### config.mk
export PLATFORM = ihp-sg13g2
export DESIGN_NAME = node
export DESIGN_NICKNAME = d
export VERILOG_FILES = /design/src/rtl/node.sv
export SDC_FILE = /design/constraint.sdc
export NUM_CORES = 1
export LEC_CHECK = 0
export BUFFER_PORTS_ARGS = -buffer_cell sg13g2_buf_2
export CAP_MARGIN = 0
export CORE_ASPECT_RATIO = 0.7
export CORE_UTILIZATION = 35
export CTS_BUF_LIST = sg13g2_buf_4 sg13g2_buf_8
export CTS_CLUSTER_DIAMETER = 150
export CTS_CLUSTER_SIZE = 8
export DETAILED_ROUTE_END_ITERATION = 10
export GPL_TIMING_DRIVEN = 0
export PLACE_DENSITY_LB_ADDON = 0.05
export SETUP_SLACK_MARGIN = 0.02
export SYNTH_ARGS = -nofsm -noshare
export SYNTH_HDL_FRONTEND = slang
export SYNTH_SLANG_ARGS = --single-unit
### constraint.sdc
create_clock -name clock -period 3.3 [get_ports clock]
set_input_delay 0.495 -clock clock [delete_from_list [all_inputs] [get_ports clock]]
set_output_delay 0.495 -clock clock [all_outputs]
set_load 0.01 [all_outputs]
### src/rtl/node.sv
// node: host <-> router endpoint with a 5-packet outbound queue (4-entry FIFO + head register)
// and 4-byte serial framing on both links. Define NODE_PROTOCOL_CHECK_EN for simulation protocol checks.
module node #(
  parameter logic [3:0] NODEID = 4'd0
) (
  input  logic        clock,
  input  logic        reset_n,
  input  logic [31:0] pkt_in,
  input  logic        pkt_in_avail,
  output logic        cQ_full,
  output logic [31:0] pkt_out,
  output logic        pkt_out_avail,
  output logic        free_inbound,
  input  logic        put_inbound,
  input  logic [7:0]  payload_inbound,
  input  logic        free_outbound,
  output logic        put_outbound,
  output logic [7:0]  payload_outbound,
  output logic [2:0]  dbg_send_state,
  output logic [2:0]  dbg_recv_state,
  output logic [3:0]  dbg_node_id
);

  // Handshake: a host strobe counts only while cQ_full is low; a link transfer is put=1 for
  // four consecutive cycles, started only when the receiver's free signal was high.
  typedef enum logic [2:0] {S_IDLE, S_SEND0, S_SEND1, S_SEND2, S_SEND3} send_state_e;
  typedef enum logic [2:0] {R_IDLE, R_RECV1, R_RECV2, R_RECV3, R_DELIVER} recv_state_e;

  send_state_e send_state_q, send_state_d;
  recv_state_e recv_state_q, recv_state_d;

  logic [31:0] fifo_mem_q [4];
  logic [31:0] fifo_mem_d [4];
  logic [1:0]  wr_ptr_q, wr_ptr_d;
  logic [1:0]  rd_ptr_q, rd_ptr_d;
  logic [2:0]  fifo_cnt_q, fifo_cnt_d;
  logic [31:0] head_q, head_d;
  logic        head_valid_q, head_valid_d;
  logic        cq_full_q, cq_full_d;
  logic [23:0] rx_buf_q, rx_buf_d;
  logic [31:0] pkt_out_q, pkt_out_d;
  logic        enq, deq, push, pop;

  // ---------------- send FSM ----------------
  always_ff @(posedge clock) begin
    if (!reset_n) send_state_q <= S_IDLE;
    else          send_state_q <= send_state_d;
  end

  always_comb begin
    send_state_d = send_state_q;
    case (send_state_q)
      S_IDLE:  if (head_valid_q && free_outbound) send_state_d = S_SEND0;
      S_SEND0: send_state_d = S_SEND1;
      S_SEND1: send_state_d = S_SEND2;
      S_SEND2: send_state_d = S_SEND3;
      S_SEND3: send_state_d = S_IDLE;
      default: send_state_d = S_IDLE;
    endcase
  end

  always_comb begin
    put_outbound     = 1'b0;
    payload_outbound = 8'h00;
    case (send_state_q)
      S_SEND0: begin put_outbound = 1'b1; payload_outbound = head_q[31:24]; end
      S_SEND1: begin put_outbound = 1'b1; payload_outbound = head_q[23:16]; end
      S_SEND2: begin put_outbound = 1'b1; payload_outbound = head_q[15:8];  end
      S_SEND3: begin put_outbound = 1'b1; payload_outbound = head_q[7:0];   end
      default: begin put_outbound = 1'b0; payload_outbound = 8'h00;         end
    endcase
  end

  // ---------------- outbound queue ----------------
  // The head is refilled on the same edge it is released, so a waiting packet can start
  // right after the single IDLE cycle that follows SEND3.
  always_comb begin
    fifo_mem_d   = fifo_mem_q;
    wr_ptr_d     = wr_ptr_q;
    rd_ptr_d     = rd_ptr_q;
    head_d       = head_q;
    head_valid_d = head_valid_q;
    enq          = pkt_in_avail && !cq_full_q;
    deq          = (send_state_q == S_SEND3);
    push         = 1'b0;
    pop          = 1'b0;
    if (!head_valid_q || deq) begin
      if (fifo_cnt_q != 3'd0) begin
        head_d       = fifo_mem_q[rd_ptr_q];
        head_valid_d = 1'b1;
        pop          = 1'b1;
        push         = enq;
      end else if (enq) begin
        head_d       = pkt_in;
        head_valid_d = 1'b1;
      end else begin
        head_valid_d = 1'b0;
      end
    end else begin
      push = enq;
    end
    if (push) begin
      fifo_mem_d[wr_ptr_q] = pkt_in;
      wr_ptr_d             = wr_ptr_q + 2'd1;
    end
    if (pop) rd_ptr_d = rd_ptr_q + 2'd1;
    fifo_cnt_d = fifo_cnt_q + {2'b00, push} - {2'b00, pop};
    cq_full_d  = head_valid_d && (fifo_cnt_d == 3'd4);
  end

  // ---------------- receive FSM ----------------
  always_ff @(posedge clock) begin
    if (!reset_n) recv_state_q <= R_IDLE;
    else          recv_state_q <= recv_state_d;
  end

  always_comb begin
    recv_state_d = recv_state_q;
    rx_buf_d     = rx_buf_q;
    pkt_out_d    = pkt_out_q;
    case (recv_state_q)
      R_IDLE: begin
        if (put_inbound) begin
          rx_buf_d     = {rx_buf_q[15:0], payload_inbound};
          recv_state_d = R_RECV1;
        end
      end
      R_RECV1: begin
        rx_buf_d     = {rx_buf_q[15:0], payload_inbound};
        recv_state_d = R_RECV2;
      end
      R_RECV2: begin
        rx_buf_d     = {rx_buf_q[15:0], payload_inbound};
        recv_state_d = R_RECV3;
      end
      R_RECV3: begin
        pkt_out_d    = {rx_buf_q, payload_inbound};
        recv_state_d = R_DELIVER;
      end
      R_DELIVER: recv_state_d = R_IDLE;
      default:   recv_state_d = R_IDLE;
    endcase
  end

  always_comb begin
    free_inbound  = (recv_state_q == R_IDLE);
    pkt_out_avail = (recv_state_q == R_DELIVER);
  end

  // ---------------- datapath registers ----------------
  always_ff @(posedge clock) begin
    if (!reset_n) begin
      wr_ptr_q     <= '0;
      rd_ptr_q     <= '0;
      fifo_cnt_q   <= '0;
      head_q       <= '0;
      head_valid_q <= 1'b0;
      cq_full_q    <= 1'b0;
      rx_buf_q     <= '0;
      pkt_out_q    <= '0;
    end else begin
      wr_ptr_q     <= wr_ptr_d;
      rd_ptr_q     <= rd_ptr_d;
      fifo_cnt_q   <= fifo_cnt_d;
      head_q       <= head_d;
      head_valid_q <= head_valid_d;
      cq_full_q    <= cq_full_d;
      rx_buf_q     <= rx_buf_d;
      pkt_out_q    <= pkt_out_d;
    end
  end

  always_ff @(posedge clock) begin
    fifo_mem_q <= fifo_mem_d;
  end

  assign cQ_full        = cq_full_q;
  assign pkt_out        = pkt_out_q;
  assign dbg_send_state = send_state_q;
  assign dbg_recv_state = recv_state_q;
  assign dbg_node_id    = NODEID;

`ifdef NODE_PROTOCOL_CHECK_EN
  // The router legitimately holds put_inbound through RECV1..RECV3, so only a put during
  // DELIVER is an attempt to start a packet while the node is not free.
  host_overrun_a: assert property (@(posedge clock) disable iff (!reset_n)
    !(pkt_in_avail && cq_full_q))
    else $error("node %0d: pkt_in_avail while cQ_full", NODEID);
  router_overrun_a: assert property (@(posedge clock) disable iff (!reset_n)
    !(put_inbound && recv_state_q == R_DELIVER))
    else $error("node %0d: put_inbound while free_inbound low", NODEID);
`endif

endmodule

==> metrics.md <==
| Metric | Value |
|---|---|
| Vias per cell | `approximately 5.5` |
| GRT Util Overall | `0.0716` |
| Well-tap cell count | `0` |
| Clock buffer depth | `3` |
| Synth unique cells | `35` |
| Initial core utilization | `0.359` |
| DRC viols | `0` |
| Vias in the first global route | `8136` |
| P per Cell Area | `around 310 mW/mm²` |
| Share of layout cells above drive strength 1 | `0.148` |
| Hold Buf Count CTS | `0` |
| Post-CTS resize count | `0` |
| Vias | `~7200` |
| Unrepaired setup endpoints after global routing | `false` |
| Crit path largest cell delay | `240 ps` |
| Setup TNS | `0 ps` |
| Synthesized area | `~0.020 mm²` |
| Worst Max-Slew Pin Slew | `approximately 450 ps` |
| Layout area overhead | `19.6%` |
| Sequential fraction of the synthesis area | `0.559` |
| FF+latch count, synth | `about 230` |
| Net load switching power | `0.00134 W` |
| ANT cells | `0` |
| Max Transition Viols Final | `0` |
| CTS H-tree lvls | `3` |
| Int Pwr | `slightly above 0.006 W` |
| CP most frequent cell | `buf_1` |
| Slowest-stage cell, CP | `o21ai_1` |
| Synth top area share | `0.559` |
| First-pass GRT wire length | `between 60000 and 70000 µm` |
| Register share of total power | `0.638` |
| Cell row count | `between 50 and 60` |
| Worst-Skew Late Latency | `slightly below 300 ps` |
| Clk Tree Root Cell | `buf_8` |
| Wirelength per Cell | `approximately 32 µm` |
| Max IR drop VDD | `approximately 3.8 mV` |
| Fmax | `468 MHz` |
| Max_slew headroom | `0.819` |
| Final WL | `approximately 41000 µm` |
| Setup bufs post-CTS | `0` |
| Synth area leaders | `dfrbpq_1 (56%), mux2_1 (18%), mux4_1 (6.0%), a21oi_1 (3.3%), nor3_1 (3.2%)` |
| Final hold vios | `0` |
| Crit start category | `flop` |
| Max-fanout violation count | `0` |
| Multi-input gate area | `~0.0077 mm²` |
| Max Cap Viol | `0` |
| First-pass iteration count of the detailed router | `4` |
| Sw frac | `0.179` |
| Die width | `roughly 320 µm` |
| Post-Synthesis Cells | `approximately 870` |
| Port Buf Inserts | `between 90 and 100` |
| Starting DRT DRC Count | `around 320` |
| Die Y | `around 240 µm` |
| Worst min-delay path category | `flop to flop` |
| Arr. time, crit path | `roughly 1600 ps` |
| Initial antenna violation count | `0` |
| Synth warnings | `1` |
| Core box area | `between 0.05 and 0.06 mm²` |
| Clock share of power | `0.221` |
| CTS clk-pin slew, worst paths | `~30 ps` |
| DP HPWL | `~32000 µm` |
| Logic pwr share | `0.141` |
| PnR worst setup slack | `roughly 1200 ps` |
| CTS tree | `built` |
| Place WS | `approximately 1300 ps` |
| CP Class | `flop to primary output` |
| Fill count | `approximately 3400` |
| Post-route clock period utilization | `0.648` |
| Worst EP required | `2800 ps` |
| I/O pins | `99` |
| Outcome | `finished clean` |
| Final worst path period need | `2140 ps` |
| Total gr overflow | `0` |
| CP endpoint kind | `primary output` |
| Clock Skews | `between 10 and 15 ps` |
| DIE AREA | `roughly 0.076 mm²` |
| Routed Antenna Nets | `0` |
| Largest driver fanout on the critical path | `8` |
| Largest net degree at the start of global routing | `9` |
| Placer Congestion | `approximately 0.46` |
| Final setup viols | `0` |
| Final-stage net count | `1347` |
| Synthesized area per cell | `around 23 µm²` |
| Seq. cell area | `0.0113 mm²` |
| Critical path, cell by cell | `buf_8, buf_1, buf_1, nor2b_1, a22oi_1, o21ai_1, buf_2` |
| LEAKAGE | `2140 nW` |
| Total CTS buffers | `38` |
| CTS Sinks | `231` |
| Yosys top cell by area | `dfrbpq_1` |
-- registers in the layout (all words and copies together) (netlist names) --
register / count
cQ_full: 1
fifo_mem_q: 128
head_q: 32
wr_ptr_q: 2
rx_buf_q: 24
pkt_out: 32
head_valid_q: 1
dbg_send_state: 3
dbg_recv_state: 3
fifo_cnt_q: 3
rd_ptr_q: 2
-- layout by cell type (no fill, tap or decap) --
cell type / n
a21oi_2: 4
or3_1: 3
and2_1: 28
nand2_2: 1
xnor2_1: 2
and4_1: 4
dfrbpq_1: 231
tiehi: 231
buf_16: 3
buf_1: 99
nand3b_1: 3
nor4_1: 1
buf_8: 59
nand2b_1: 2
a22oi_1: 8
buf_2: 109
buf_4: 13
and3_1: 1
o21ai_1: 43
mux2_1: 198
a21o_2: 1
a221oi_1: 1
nor3_1: 71
nor2_1: 11
nand3_1: 4
nand4_1: 3
nor2_2: 3
a21oi_1: 74
inv_1: 7
nand2_1: 45
mux4_1: 32
a21o_1: 1
tielo: 4
nor2b_1: 3
or4_1: 1
-- synth_stat cells --
master / count
buf_16: 3
or4_1: 1
and3_1: 1
buf_8: 18
buf_1: 36
nand2_1: 45
and2_1: 28
and4_1: 4
mux4_1: 32
buf_2: 15
nand4_1: 3
nor4_1: 1
mux2_1: 198
a22oi_1: 8
a21oi_2: 4
a21oi_1: 74
dfrbpq_1: 231
nand2b_1: 2
or3_1: 3
tielo: 1
nor2b_1: 3
xnor2_1: 2
o21ai_1: 43
inv_1: 6
a21o_1: 1
nand2_2: 1
a221oi_1: 1
buf_4: 13
a21o_2: 1
nor3_1: 71
nor2_2: 3
nor2_1: 11
nand3_1: 4
nand3b_1: 3
tiehi: 1
-- path summary, 6_finish.rpt --
check,depth (start not counted),slack (ps),end,startpoint
worst max-delay path,7,1160,payload_outbound[1],dbg_send_state[0]
worst min-delay path,2,290,head_q[2],head_q[2]
worst min register to register,2,290,head_q[2],head_q[2]
worst max register to register,10,1390,head_q[9],fifo_cnt_q[2]
-- power by group through the flow --
stage,registers (W),clock network [W],logic [W]
final,0.00477,0.00166,0.00106
after global routing,0.00482,0.00181,0.00116
after CTS,0.00478,0.00170,0.00107
after detailed placement,0.00482,0,0.00106
after global placement,0.00482,0,0.00102
after floorplan,0.00474,0,0.000829
-- per-layer routing --
layer	vias up	track usage	wire length, µm
Metal5	-	0	0
Metal4	0	0.000396	118
Metal3	15	0.138	21800
Metal2	3224	0.147	19300
Metal1	3992	-	-
-- critical path, delay by kind of cell (launching register included) --
| family | cells | cell delay [ps] |
|---|---|---|
| DFF | 1 | 200 |
| AOI/OAI and AO/OA | 2 | 420 |
| buffers and inverters | 4 | 510 |
| and+or+nand+nor | 1 | 230 |
-- final cells by class --
type,instances,share of cell area
Tie cell,235,0.0705
Sequential cell,231,0.467
Clock inverter,1,0.000225
Buffer,85,0.0474
Clock buffer,41,0.0399
Inverter,6,0.00135
Multi-Input combinational cell,548,0.319
Timing Repair Buffer,157,0.0541
-- stage by stage --
| stage | utilization | total power [W] | cell area [µm²] | hold slack (ps) | cells |
|---|---|---|---|---|---|
| floorplan | - | 0.00557 | 21900 | 264 | 1105 |
| global placement | 0.404 | 0.00584 | 22800 | 273 | 1199 |
| detailed placement | 0.412 | 0.00588 | 23200 | 278 | 1262 |
| CTS | 0.429 | 0.00755 | 24200 | 287 | 1304 |
| global route | 0.429 | 0.00779 | 24200 | 300 | 1304 |
| finish | 0.429 | 0.00749 | 24200 | 287 | 1304 |
-- cell families (layout without fill, tap and decap cells) --
group	count (synthesis)	count (layout)	share of synthesized area
xor gates and xnor gates	2	2	0.00143
DFF	231	231	0.559
AOI/OAI and AO/OA	132	132	0.0617
and+or+nand+nor	184	184	0.0808
other	2	235	0.000717
muxes	230	230	0.238
buffers and inverters	91	290	0.0583
(Power assumes the default switching activity.)
